File: config.mk
export PLATFORM = ihp-sg13g2
export DESIGN_NAME = dcache_direct_mapped
export DESIGN_NICKNAME = d
export VERILOG_FILES = /design/src/rtl/dcache_direct_mapped.sv
export SDC_FILE = /design/constraint.sdc
export NUM_CORES = 2
export LEC_CHECK = 0
export BUFFER_PORTS_ARGS = -buffer_cell sg13g2_buf_1
export CORE_ASPECT_RATIO = 1.2
export CORE_MARGIN = 17
export CORE_UTILIZATION = 65
export CTS_BUF_LIST = sg13g2_buf_8
export DETAILED_ROUTE_END_ITERATION = 10
export GPL_TIMING_DRIVEN = 0
export PLACE_DENSITY = 0.94
export SLEW_MARGIN = 20
export SYNTH_ARGS = -nofsm -noshare
export SYNTH_HDL_FRONTEND = slang
export SYNTH_SLANG_ARGS = --single-unit
File: constraint.sdc
create_clock -name clk -period 4.32 [get_ports clk]
set_clock_uncertainty 0.2 [all_clocks]
set_input_delay 0.432 -clock clk [delete_from_list [all_inputs] [get_ports clk]]
set_output_delay 0.432 -clock clk [all_outputs]
set_load 0.005 [all_outputs]
File: src/rtl/dcache_direct_mapped.sv
// Direct-mapped write-back, write-allocate data cache between the MEM/WB stage and main memory.
// Latency: hits return rd_data one cycle after the request; misses stall for MEM_LAT+2 (clean) or 2*MEM_LAT+2 (dirty).
// Backpressure: miss holds the pipeline; memory requests are held until mem_gnt. DCACHE_STATS_EN adds access/miss counters.
module dcache_direct_mapped #(
  parameter int LINE_ADDR_LEN = 3,
  parameter int SET_ADDR_LEN  = 2,
  parameter int TAG_ADDR_LEN  = 6
) (
  input  logic                                   clk,
  input  logic                                   rst,
  input  logic [31:0]                            addr,
  input  logic                                   rd_req,
  input  logic                                   wr_req,
  input  logic [31:0]                            wr_data,
  output logic [31:0]                            rd_data,
  output logic                                   miss,
  output logic                                   mem_rd_req,
  output logic                                   mem_wr_req,
  output logic [TAG_ADDR_LEN+SET_ADDR_LEN-1:0]   mem_addr,
  output logic [(32<<LINE_ADDR_LEN)-1:0]         mem_wr_line,
  input  logic [(32<<LINE_ADDR_LEN)-1:0]         mem_rd_line,
  input  logic                                   mem_gnt
`ifdef DCACHE_STATS_EN
  ,
  output logic [31:0]                            rd_count,
  output logic [31:0]                            wr_count,
  output logic [31:0]                            miss_count
`endif
);

  localparam int SETS    = 1 << SET_ADDR_LEN;
  localparam int LINE_W  = 32 << LINE_ADDR_LEN;
  localparam int ADDR_HI = 2 + LINE_ADDR_LEN + SET_ADDR_LEN + TAG_ADDR_LEN;

  typedef enum logic [1:0] {IDLE, SWAP_OUT, SWAP_IN, SWAP_IN_OK} state_t;

  state_t                    r_state;
  state_t                    w_next_state;

  logic [LINE_W-1:0]         r_data [SETS];
  logic [TAG_ADDR_LEN-1:0]   r_tag  [SETS];
  logic [SETS-1:0]           r_valid;
  logic [SETS-1:0]           r_dirty;
  logic [LINE_W-1:0]         r_fill;
  logic [31:0]               r_rd_data;

  // Set/tag of the line being swapped; latched so a dropped request cannot redirect the swap.
  logic [SET_ADDR_LEN-1:0]   r_miss_set;
  logic [TAG_ADDR_LEN-1:0]   r_miss_tag;

  logic [LINE_ADDR_LEN-1:0]  w_off;
  logic [SET_ADDR_LEN-1:0]   w_set;
  logic [TAG_ADDR_LEN-1:0]   w_tag;
  logic                      w_req;
  logic                      w_hit;
  logic                      w_access;
  logic                      w_start_swap;
  logic                      w_unused_addr;

  assign w_off = addr[2 +: LINE_ADDR_LEN];
  assign w_set = addr[2+LINE_ADDR_LEN +: SET_ADDR_LEN];
  assign w_tag = addr[2+LINE_ADDR_LEN+SET_ADDR_LEN +: TAG_ADDR_LEN];
  assign w_unused_addr = ^{addr[31:ADDR_HI], addr[1:0]};

  assign w_req        = rd_req | wr_req;
  assign w_hit        = r_valid[w_set] && (r_tag[w_set] == w_tag);
  assign w_access     = w_req && (r_state == IDLE) && w_hit;
  assign w_start_swap = w_req && (r_state == IDLE) && !w_hit;

  assign miss        = w_req && !((r_state == IDLE) && w_hit);
  assign rd_data     = r_rd_data;
  assign mem_wr_line = r_data[r_miss_set];

  // State register.
  always_ff @(posedge clk) begin
    if (rst) r_state <= IDLE;
    else     r_state <= w_next_state;
  end

  // Next-state and memory-request decode.
  always_comb begin
    w_next_state = r_state;
    mem_rd_req   = 1'b0;
    mem_wr_req   = 1'b0;
    mem_addr     = {r_miss_tag, r_miss_set};
    case (r_state)
      IDLE: begin
        if (w_start_swap)
          w_next_state = (r_valid[w_set] && r_dirty[w_set]) ? SWAP_OUT : SWAP_IN;
      end
      SWAP_OUT: begin
        mem_wr_req = 1'b1;
        mem_addr   = {r_tag[r_miss_set], r_miss_set};
        if (mem_gnt) w_next_state = SWAP_IN;
      end
      SWAP_IN: begin
        mem_rd_req = 1'b1;
        if (mem_gnt) w_next_state = SWAP_IN_OK;
      end
      SWAP_IN_OK: w_next_state = IDLE;
      default:    w_next_state = IDLE;
    endcase
  end

  // Line bookkeeping: valid/dirty/tag, swap target latch, fill capture, load data register.
  always_ff @(posedge clk) begin
    if (rst) begin
      r_valid    <= '0;
      r_dirty    <= '0;
      r_rd_data  <= '0;
      r_miss_set <= '0;
      r_miss_tag <= '0;
      r_fill     <= '0;
    end else begin
      if (w_start_swap) begin
        r_miss_set <= w_set;
        r_miss_tag <= w_tag;
      end
      if (r_state == SWAP_IN && mem_gnt)
        r_fill <= mem_rd_line;
      if (r_state == SWAP_IN_OK) begin
        r_tag[r_miss_set]   <= r_miss_tag;
        r_valid[r_miss_set] <= 1'b1;
        r_dirty[r_miss_set] <= 1'b0;
      end
      if (w_access) begin
        if (rd_req) r_rd_data <= r_data[w_set][{w_off, 5'b0} +: 32];
        if (wr_req) r_dirty[w_set] <= 1'b1;
      end
    end
  end

  // Data array: line fill on SWAP_IN_OK, word store on a write hit.
  always_ff @(posedge clk) begin
    if (!rst) begin
      if (r_state == SWAP_IN_OK)
        r_data[r_miss_set] <= r_fill;
      else if (w_access && wr_req)
        r_data[w_set][{w_off, 5'b0} +: 32] <= wr_data;
    end
  end

`ifdef DCACHE_STATS_EN
  // Access and miss counters; a combined read+write counts as a write.
  always_ff @(posedge clk) begin
    if (rst) begin
      rd_count   <= '0;
      wr_count   <= '0;
      miss_count <= '0;
    end else begin
      if (w_access && rd_req && !wr_req) rd_count <= rd_count + 32'd1;
      if (w_access && wr_req)            wr_count <= wr_count + 32'd1;
      if (w_start_swap)                  miss_count <= miss_count + 32'd1;
    end
  end
`endif

endmodule

File: ihp-sg13g2_excerpts/config.mk
# From ihp-sg13g2/config.mk (excerpt)
# A value set with ?= is a default, which the design's own settings replace.
export DONT_USE_CELLS += \
sg13g2_lgcp_1 \
sg13g2_sighold \
sg13g2_slgcp_1 \
sg13g2_dfrbp_2
export MIN_ROUTING_LAYER    ?= Metal2
export MAX_ROUTING_LAYER    ?= Metal5
File: ihp-sg13g2_excerpts/tech.lef
# From ihp-sg13g2/lef/sg13g2_tech.lef (excerpt)
LAYER Metal1
  TYPE ROUTING ;
  DIRECTION HORIZONTAL ;
  PITCH 0.42 ;
  WIDTH 0.16 ;
END Metal1
LAYER Metal2
  TYPE ROUTING ;
  DIRECTION VERTICAL ;
  PITCH 0.48 ;
  WIDTH 0.20 ;
END Metal2
LAYER Metal3
  TYPE ROUTING ;
  DIRECTION HORIZONTAL ;
  PITCH 0.42 ;
  WIDTH 0.20 ;
END Metal3
LAYER Metal4
  TYPE ROUTING ;
  DIRECTION VERTICAL ;
  PITCH 0.48 ;
  WIDTH 0.20 ;
END Metal4
LAYER Metal5
  TYPE ROUTING ;
  DIRECTION HORIZONTAL ;
  PITCH 0.42 ;
  WIDTH 0.20 ;
END Metal5
# From ihp-sg13g2/lef/sg13g2_stdcell.lef (excerpt)
SITE CoreSite
  CLASS CORE ;
  SIZE 0.48 BY 3.78 ;
END CoreSite
File: ihp-sg13g2_excerpts/setRC.tcl
# From ihp-sg13g2/setRC.tcl (excerpt)
# Resistance in kohm and capacitance in pF, per um of wire. Final timing uses extracted values instead.
set_layer_rc -layer Metal2 -resistance 2.53519E-03 -capacitance 1.69121E-04
set_layer_rc -layer Metal3 -resistance 1.54329E-03 -capacitance 1.82832E-04
set_layer_rc -layer Metal4 -resistance 6.31424E-04 -capacitance 1.66454E-04
set_layer_rc -layer Metal5 -resistance 6.84051E-04 -capacitance 8.57431E-05
set_wire_rc -signal -resistance 2.07259E-03 -capacitance 1.73072E-04
set_wire_rc -clock -resistance 2.48603E-03 -capacitance 1.44812E-04
File: ihp-sg13g2_excerpts/cells.lib
/* Parts of the Liberty data used for synthesis and timing (excerpt, values as in the source). It
   holds, for a selection of cell families, the type with the most instances after synthesis. Some
   cells of the worst setup path after synthesis are included. Delay tables are given for some arcs
   of that path. Where several tables fit an arc's edges, the slowest sets its delay; tables that
   set no delay on this path are left out. The other tables are samples, cut to their first index
   points. Other cells, attributes and tables are omitted. */
/* ihp-sg13g2/lib/sg13g2_stdcell_typ_1p20V_25C.lib */
library (sg13g2_stdcell_typ_1p20V_25C) {
  delay_model : table_lookup;
  capacitive_load_unit (1,pf);
  leakage_power_unit : "1pW";
  time_unit : "1ns";
  voltage_unit : "1V";
  input_threshold_pct_fall : 50;
  input_threshold_pct_rise : 50;
  nom_temperature : 25;
  nom_voltage : 1.2;
  output_threshold_pct_fall : 50;
  output_threshold_pct_rise : 50;
  slew_lower_threshold_pct_fall : 20;
  slew_lower_threshold_pct_rise : 20;
  slew_upper_threshold_pct_fall : 80;
  slew_upper_threshold_pct_rise : 80;
  operating_conditions (sg13g2_stdcell_typ_1p20V_25C) {
    process : 1;
    temperature : 25;
    voltage : 1.2;
  }
  lu_table_template (TIMING_DELAY_7x7ds1) {
    variable_1 : input_net_transition;
    variable_2 : total_output_net_capacitance;
  }
  power_lut_template (passive_POWER_7x1ds1) {
    variable_1 : input_transition_time;
  }
  cell (sg13g2_a22oi_1) {
    area : 10.8486;
    cell_leakage_power : 138.865;
    pin (Y) {
      direction : "output";
      function : "!((A1*A2)+(B1*B2))";
      max_capacitance : 0.3;
      timing () {
        related_pin : "A2";
        timing_sense : negative_unate;
        timing_type : combinational;
        when : "(A1 * B1)";
        cell_fall (TIMING_DELAY_7x7ds1) {
          index_1 ("0.0186, 0.0966, 0.174, 0.3294, 0.6408, 1.263, 2.5074");
          index_2 ("0.001, 0.0234, 0.039, 0.0648, 0.108, 0.18, 0.3");
          values ( \
            "0.0483823, 0.143352, 0.207556, 0.313234, 0.489833, 0.783476, 1.27286", \
            "0.0785711, 0.180684, 0.24529, 0.35105, 0.527692, 0.821877, 1.31111", \
            "0.0991092, 0.213344, 0.280313, 0.387183, 0.563914, 0.857796, 1.34772", \
            "0.128457, 0.267354, 0.341973, 0.455268, 0.635353, 0.929886, 1.41931", \
            "0.169431, 0.35269, 0.443231, 0.572798, 0.768603, 1.07312, 1.56514", \
            "0.22376, 0.479604, 0.596449, 0.759849, 0.99071, 1.33081, 1.84813", \
            "0.296955, 0.653392, 0.818748, 1.03711, 1.3335, 1.7479, 2.33821" \
          );
        }
      }
    }
    pin (A1) {
      direction : "input";
      capacitance : 0.00310361;
    }
    pin (A2) {
      direction : "input";
      capacitance : 0.00309569;
    }
    pin (B1) {
      direction : "input";
      capacitance : 0.00303787;
    }
    pin (B2) {
      direction : "input";
      capacitance : 0.00301539;
    }
  }
  cell (sg13g2_dfrbpq_1) {
    area : 48.9888;
    cell_leakage_power : 510.516;
    pin (Q) {
      direction : "output";
      function : "IQ";
      max_capacitance : 0.3;
    }
    pin (CLK) {
      direction : "input";
      capacitance : 0.00276968;
      internal_power () {
        rise_power (passive_POWER_7x1ds1) {
          index_1 ("0.0186, 0.0966, 0.174");
          values ( \
            "0.0110468, 0.0106605, 0.0106869" \
          );
        }
      }
    }
    pin (D) {
      direction : "input";
      capacitance : 0.00141962;
    }
    pin (RESET_B) {
      direction : "input";
      capacitance : 0.00508666;
    }
    ff (IQ,IQN) {
      clear : "RESET_B'";
      clocked_on : "CLK";
      next_state : "D";
    }
  }
  cell (sg13g2_inv_1) {
    area : 5.4432;
    cell_leakage_power : 63.0032;
    pin (Y) {
      direction : "output";
      function : "!(A)";
      max_capacitance : 0.3;
    }
    pin (A) {
      direction : "input";
      capacitance : 0.00286745;
    }
  }
  cell (sg13g2_mux4_1) {
    area : 38.1024;
    cell_leakage_power : 464.975;
    pin (X) {
      direction : "output";
      function : "(A0*(!S0*!S1))+(A1*(S0*!S1))+(A2*(!S0*S1))+(A3*(S0*S1))";
      max_capacitance : 0.3;
    }
    pin (A0) {
      direction : "input";
      capacitance : 0.0027824;
    }
    pin (A1) {
      direction : "input";
      capacitance : 0.00275974;
    }
    pin (A2) {
      direction : "input";
      capacitance : 0.00278105;
    }
    pin (A3) {
      direction : "input";
      capacitance : 0.00284281;
    }
    pin (S0) {
      direction : "input";
      capacitance : 0.00824878;
    }
    pin (S1) {
      direction : "input";
      capacitance : 0.00501805;
    }
  }
  cell (sg13g2_nand2_1) {
    area : 7.2576;
    cell_leakage_power : 81.2456;
    pin (Y) {
      direction : "output";
      function : "!(A*B)";
      max_capacitance : 0.3;
    }
    pin (A) {
      direction : "input";
      capacitance : 0.00288593;
    }
    pin (B) {
      direction : "input";
      capacitance : 0.00297812;
    }
  }
  cell (sg13g2_o21ai_1) {
    area : 9.072;
    pin (Y) {
      direction : "output";
      function : "!((A1+A2)*B1)";
      max_capacitance : 0.3;
      timing () {
        related_pin : "A2";
        timing_sense : negative_unate;
        timing_type : combinational;
        cell_rise (TIMING_DELAY_7x7ds1) {
          index_1 ("0.0186, 0.0966, 0.174, 0.3294, 0.6408, 1.263, 2.5074");
          index_2 ("0.001, 0.0234, 0.039, 0.0648, 0.108, 0.18, 0.3");
          values ( \
            "0.0584838, 0.216364, 0.323736, 0.501108, 0.797254, 1.29094, 2.11355", \
            "0.0878974, 0.251992, 0.359716, 0.537206, 0.834034, 1.32767, 2.1505", \
            "0.108542, 0.286795, 0.394957, 0.572486, 0.869307, 1.3633, 2.186", \
            "0.138326, 0.351492, 0.466028, 0.646014, 0.942668, 1.43697, 2.25916", \
            "0.182284, 0.454787, 0.590403, 0.787454, 1.09313, 1.58775, 2.4096", \
            "0.246029, 0.602823, 0.773941, 1.01491, 1.36082, 1.8818, 2.7062", \
            "0.341258, 0.812032, 1.03885, 1.34698, 1.78162, 2.39048, 3.28783" \
          );
        }
      }
    }
    pin (A1) {
      direction : "input";
      capacitance : 0.00337155;
    }
    pin (A2) {
      direction : "input";
      capacitance : 0.0033406;
    }
    pin (B1) {
      direction : "input";
      capacitance : 0.00320963;
    }
  }
}
# == Word level (Yosys, flattened, before mapping) ==
# Memory sizes are Yosys's and may differ from the RTL's. A register that Yosys moved wholly into a read port is not among the register bits.
# Cells that the tools add are included.
# totals
register_bits,306
ram_bits,1048
wordCells,80
memories,2
# classes
add_sub_neg,1
n_lt_le_gt_ge,4
n_eq_ne,7
shifts,3
n_mux,34
n_bitwise,5
n_reduce_logical,17
# memory_table
memory,depth,width,rd,rd_ports_with_merged_regs,wr,line,text
r_data,4,256,2,1,1,40,logic [LINE_W-1:0] r_data [SETS];
r_tag,4,6,2,1,1,41,logic [TAG_ADDR_LEN-1:0] r_tag [SETS];
# ops
operator,n
$mux 256,3
$reduce_or 256->1,1
$shift 32x10->256 const A,1
$shiftx 256x9->32,1
$shiftx 32x10->256,1
$mux 2,9
$mux 4,4
$mux 1,12
$logic_and 1x1->1,11
$neg 8->10,1
$mux 8,1
$or 4x4->4,2
$pmux 2 s4,1
$eq 6x6->1,1
$lt 2x3->1 const B,2
$ne 2x2->1 const B,3
$and 4x4->4,1
$bmux 1 s2,2
$demux 1 s2,2
$eq 2x2->1 const B,2
$ge 2x1->1 const B,2
$not 4->4,1
$reduce_and 3->1,1
$eq 2x1->1 const B,1
4 further kinds,5

# == Longest topological paths before layout ==
# depth
word_depth,11
ltp_mapped,14

# == Least setup slack after synthesis ==
# No wires, ideal clock.
# synth_timing
kind,in2reg
start,in addr[5]
end,mem r_data[0][130] (netlist bit)
setup_time_ns,0.127
t_arrival_ns,1.860
t_required_ns,3.993
slack_ns,2.134
cell_stages,13
n_path_buf,6
cell_sequence,buf_16 mux4_1 xnor2_1 nand4_1 a21o_1 buf_8 buf_16 or4_1 buf_8 buf_16 o21ai_1 buf_2 a22oi_1
# synth_via
elab_chain_len,11
word_cells_on_any_way,15
cone_classes,1 x eq/ne; 9 x mux; 4 x reduce/logical; 1 x memory
# synth_lines
element,line,text
start: declaration,11,"input logic [31:0] addr,"
$mem_v2 4x6 or $bmux 1 s2 (tied branches),n/a,
$eq 6x6->1 or $mux 1 (tied branches),66,assign w_hit = r_valid[w_set] && (r_tag[w_set] == w_tag);
$logic_and 1x1->1,66,
$logic_and 1x1->1,67,assign w_access = w_req && (r_state == IDLE) && w_hit;
$logic_and 1x1->1,138,else if (w_access && wr_req)
$mux 1,138,
$mux 1,136,if (r_state == SWAP_IN_OK)
$mux 1,135,if (!rst) begin
$mux 256 (not written as such),139,"r_data[w_set][{w_off, 5'b0} +: 32] <= wr_data;"
$reduce_or 256->1 (no source line),n/a,
$mux 256 (no source line) or $mux 2 (tied branches),n/a,
end: declaration,40,
# Parallel ways exist; a longest one is shown, timed or not. The select of a mux whose other input is x is not followed.

# == Worst setup path after layout ==
# layout_timing
start,in addr[5]
end,mem r_data[1][146] (netlist bit)
# Same word-level chain as after synthesis.

# == The excerpt's cells in the synthesized netlist ==
# synth_cell_usage
cell_type,n,area_um2
dfrbpq_1,1356,66428.8
inv_1,1028,5595.6
a22oi_1,1024,11109.0
mux4_1,588,22404.2
nand2_1,528,3832.0
o21ai_1,310,2812.3
types not in the excerpt (25),1705,18597.6
total,6539,130779.5

# == Cell delays on the worst setup path before layout ==
# No wires, ideal clock.
# synth_launch
kind,in2reg
input_arrival_ns,0.4320
# synth_path_arcs
cell_type,pins,edge_in_out,input_transition_ns,load_pF,arc_delay_ns
buf_16,A->X,rise->rise,0.0000,0.0579,0.0582
mux4_1,S0->X,rise->fall,0.0275,0.0051,0.2140
xnor2_1,B->Y,fall->rise,0.0448,0.0031,0.0695
nand4_1,D->Y,rise->fall,0.0603,0.0081,0.1534
a21o_1,B1->X,fall->fall,0.1286,0.0084,0.1541
buf_8,A->X,fall->fall,0.0449,0.0302,0.0860
buf_16,A->X,fall->fall,0.0277,0.0344,0.0734
or4_1,B->X,fall->fall,0.0227,0.0084,0.2115
buf_8,A->X,fall->fall,0.0594,0.0566,0.1022
buf_16,A->X,fall->fall,0.0376,0.0315,0.0776
o21ai_1,A2->Y,fall->rise,0.0225,0.0027,0.0717
buf_2,A->X,rise->rise,0.0685,0.0125,0.0978
a22oi_1,A2->Y,rise->fall,0.0391,0.0014,0.0582
# synth_path_end
t_arrival_ns,1.8597
t_required_ns,3.9932
slack_ns,2.1335

==> implementation parameters <==
Parameter                              Value

Status
  Status    finished, violations left
  Violated checks    max-fanout violations

STA
  Final setup fails    0
  Sum Neg Setup Slack    0 ns
  Min Clock Period, post-route    ~4.2 ns
  Max frequency    237 MHz
  Pin slew with the least headroom to its limit    0.931 ns
  Tightest slew margin relative to the limit    62.9%
  Unrepaired setup endpoints after global routing    no
  Count of pins over their slew limit    0
  Max-fanout violation count    3
  Final hold violation count    0
  Final clock period utilization by the worst path    97.6%

Drt
  ANT nets after route    0
  Via count    77579
  Detailed-router iteration count before antenna repair    7
  Aggregate routed wire length    524000 µm
  Number of remaining DRC errors    0
  Number of vias per cell after detailed routing    8.21
  Count of routing violations after the opening detailed-route iteration    13147
  Routed length per placed instance    55.5 µm

Logic synthesis
  Post-synth top area share    50.8%
  Post-synthesis sequential element count    1356
  Top cells by area, synth    sg13g2_dfrbpq_1 51%, sg13g2_mux4_1 17%, sg13g2_a22oi_1 8.5%, sg13g2_inv_1 4.3%, sg13g2_nand2_1 2.9%
  Number of warnings issued by yosys    1
  Gate count after technology mapping    6539
  Portion of the post-synthesis area used by sequential elements    50.8%
  Synthesized cell area    131000 µm²
  Distinct cells, synth    31
  Average cell area after synthesis    20.0 µm²
  Post-synth top area cell    sg13g2_dfrbpq_1

Min path
  Hold Path End    r_state[0]
  Class of the worst hold path    input port to flip-flop
  Startpoint of the most critical hold path    mem_gnt
  Cell depth of the worst hold path    4

Clock tree
  Number of buffers added to fix hold violations after cts    261
  Clock latency at the later pin of the worst-skew pair    0.51 ns
  Reg clk slew, reported paths    0.04 ns
  TritonCTS clock tree    built
  Maximum buffer depth of the clock tree    4
  Post-CTS setup buffers    0
  H-tree depth reported by CTS    5
  Count of clock tree sinks    1356
  Clock buffer count from CTS    219
  Root Buffer    sg13g2_buf_8
  CTS resizes    0

Critical path
  Slack of the worst reg-to-reg path    0.64 ns
  Worst path required time    4.48 ns
  Reg-to-reg critical path startpoint    r_tag[0][5]
  Startpoint type of the worst setup path    input port
  WS Path Type    input port to flip-flop
  Critical Path Start    addr[5]
  Capturing element type of the critical path    flip-flop
  Max stage delay cell, worst path    sg13g2_buf_1
  R2R cell count    16
  Reg-to-reg critical path endpoint    r_data[1][146]
  Maximum cell stage delay along the critical path    0.41 ns
  Arrival time worst endpoint    approximately 4.4 ns
  Highest net fanout along the worst path    8
  Ordered cell list for the critical path    dlygate4sd3_1 > buf_16 > buf_8 > buf_1 > mux2_1 > xnor2_1 > nand3_1 > a21oi_2 > buf_8 > buf_1 > and3_1 > buf_8 > buf_1 > or2_1 > buf_8 > buf_8 > buf_1 > buf_4 > buf_1 > a22oi_1

Global route
  Vias in the first global route    70889
  Global-route wire length before repair    707000 µm
  Number of antenna violations at the first check in global routing    2
  Pin count of the biggest net entering global routing    17
  Total global routing overflow    0
  Total GRT Usage    28.0%

Run
  Max-cap violations    0

Place
  HPWL after detailed placement    355000 µm
  Placer's final routability congestion estimate    between 0.6 and 0.7
  Count of port buffers added during placement    565

Floorplan
  Ports    roughly 620
  # rows    129
  Die X-Extent    444 µm
  DIE AREA    roughly 230000 µm²
  Area inside the core boundary    199000 µm²
  Height of the die    525 µm
  Initial Util    65.6%
  Number of tapcells    0

Cells and area
  Final #Nets    9761
  Layout Area Growth over Synthesis    20.9%
  Most common library cell in the layout ignoring fill and taps    sg13g2_buf_1
  Fillcell total    ~6000
  Ratio of cells with drive above 1 in the final layout    around 8.6%
  Most frequent cells in the layout    1372 x sg13g2_buf_1, 1356 x sg13g2_dfrbpq_1, 1356 x sg13g2_tiehi

Power and ir drop
  Overall power consumption    34800 µW
  Peak VDD IR    roughly 4.0 mV
  Leak pwr    4.07 µW
  Pwr per Cell Area    220 nW/µm²
==> registers in the layout, indices dropped and copies added (netlist names), named ones only <==
register / count
r_data: 1024
r_fill: 256
rd_data: 32
r_tag: 24
r_miss_tag: 6
r_dirty: 4
r_valid: 4
r_miss_set: 2
r_state: 2
==> worst max path at each step <==
| stage | to | slack (ns) | cells past startpoint |
|---|---|---|---|
| floorplan | r_data[0][130] | 2.13 | 13 |
| global placement | rd_data[27] | 1.31 | 10 |
| detailed placement | r_data[1][144] | 0.40 | 19 |
| CTS | r_data[1][140] | 0.40 | 20 |
| global route | r_data[1][139] | 0.27 | 20 |
| finish | r_data[1][146] | 0.10 | 20 |
==> worst max-delay path, delay by kind of cell <==
| family | cells | cell delay [ns] |
|---|---|---|
| buffers and inverters | 13 | 2.63 |
| xor gates and xnor gates | 1 | 0.12 |
| and+or+nand+nor | 3 | 0.53 |
| muxes | 1 | 0.26 |
| AOI/OAI and AO/OA | 2 | 0.36 |
==> layer usage <==
| metal | GRT usage, % | wire (µm) | share of wire [%] | vias to the layer above |
|---|---|---|---|---|
| Metal5 | 1.36 | 14100 | 2.7 | - |
| Metal1 | - | - | - | 29038 |
| Metal2 | 59.7 | 182000 | 35 | 35725 |
| Metal4 | 16.2 | 131000 | 25 | 1426 |
| Metal3 | 38.4 | 197000 | 37 | 11390 |
==> cell usage after synthesis (all sizes together) <==
cell type and count:
nor2 77, and2 6, and3 2, or4 6
mux2 67, nand2 529, a21oi 282, nand3b 3
nor3 34, inv 1028, o21ai 310, mux4 588
xnor2 8, or2 7, nor2b 9, nand2b 274
tiehi 1, a21o 1, nand3 4, nor4 8
nand4 19, dfrbpq 1356, buf 895, a221oi 1
a22oi 1024
==> kinds of logic (layout without fill, tap and decap cells) <==
family | after synthesis | in the layout | share of synthesized area [%]
AND/OR/NAND/NOR | 978 | 978 | 6.02
multiplexers | 655 | 655 | 18.1
other | 1 | 1365 | 0.00555
flip-flops | 1356 | 1356 | 50.8
AO/OA/AOI/OAI | 1618 | 1618 | 12.6
XOR/XNOR | 8 | 8 | 0.0888
buffers and inverters | 1923 | 3475 | 12.4
==> where the power goes <==
group / switching, µW / internal [µW] / total [µW]
registers: 1340 / 19100 / 20400
logic: 4020 / 2810 / 6830
clock network: 3650 / 3940 / 7590
==> through the flow <==
| step | utilization, % | setup slack, ns | hold slack, ns | instances | instance area, µm² |
|---|---|---|---|---|---|
| floorplan | - | 2.13 | 0.0675 | 7894 | 141000 |
| global placement | 72.6 | 1.31 | 0.0816 | 8459 | 145000 |
| detailed placement | 74.4 | 0.399 | 0.0869 | 8951 | 148000 |
| global route | 79.3 | 0.266 | 0.0226 | 9447 | 158000 |
| finish | 79.3 | 0.104 | 0.0832 | 9455 | 158000 |
| CTS | 79.2 | 0.405 | 0.00671 | 9443 | 158000 |
==> area by class of cell <==
type / instances / area [µm²] / share of cell area (%)
diodes: 9 / 49.0 / 0.0310
flip-flops and latches: 1356 / 66400 / 42.0
tie cells: 1356 / 9840 / 6.22
repair buffers: 1321 / 12000 / 7.57
inverters: 1028 / 5600 / 3.54
clock buffers: 230 / 5430 / 3.43
plain buffers: 895 / 10600 / 6.72
clock inverters: 1 / 5.44 / 0.00344
multi-input cells: 3259 / 48200 / 30.5
Note: power is estimated with default switching activity, not from simulation.
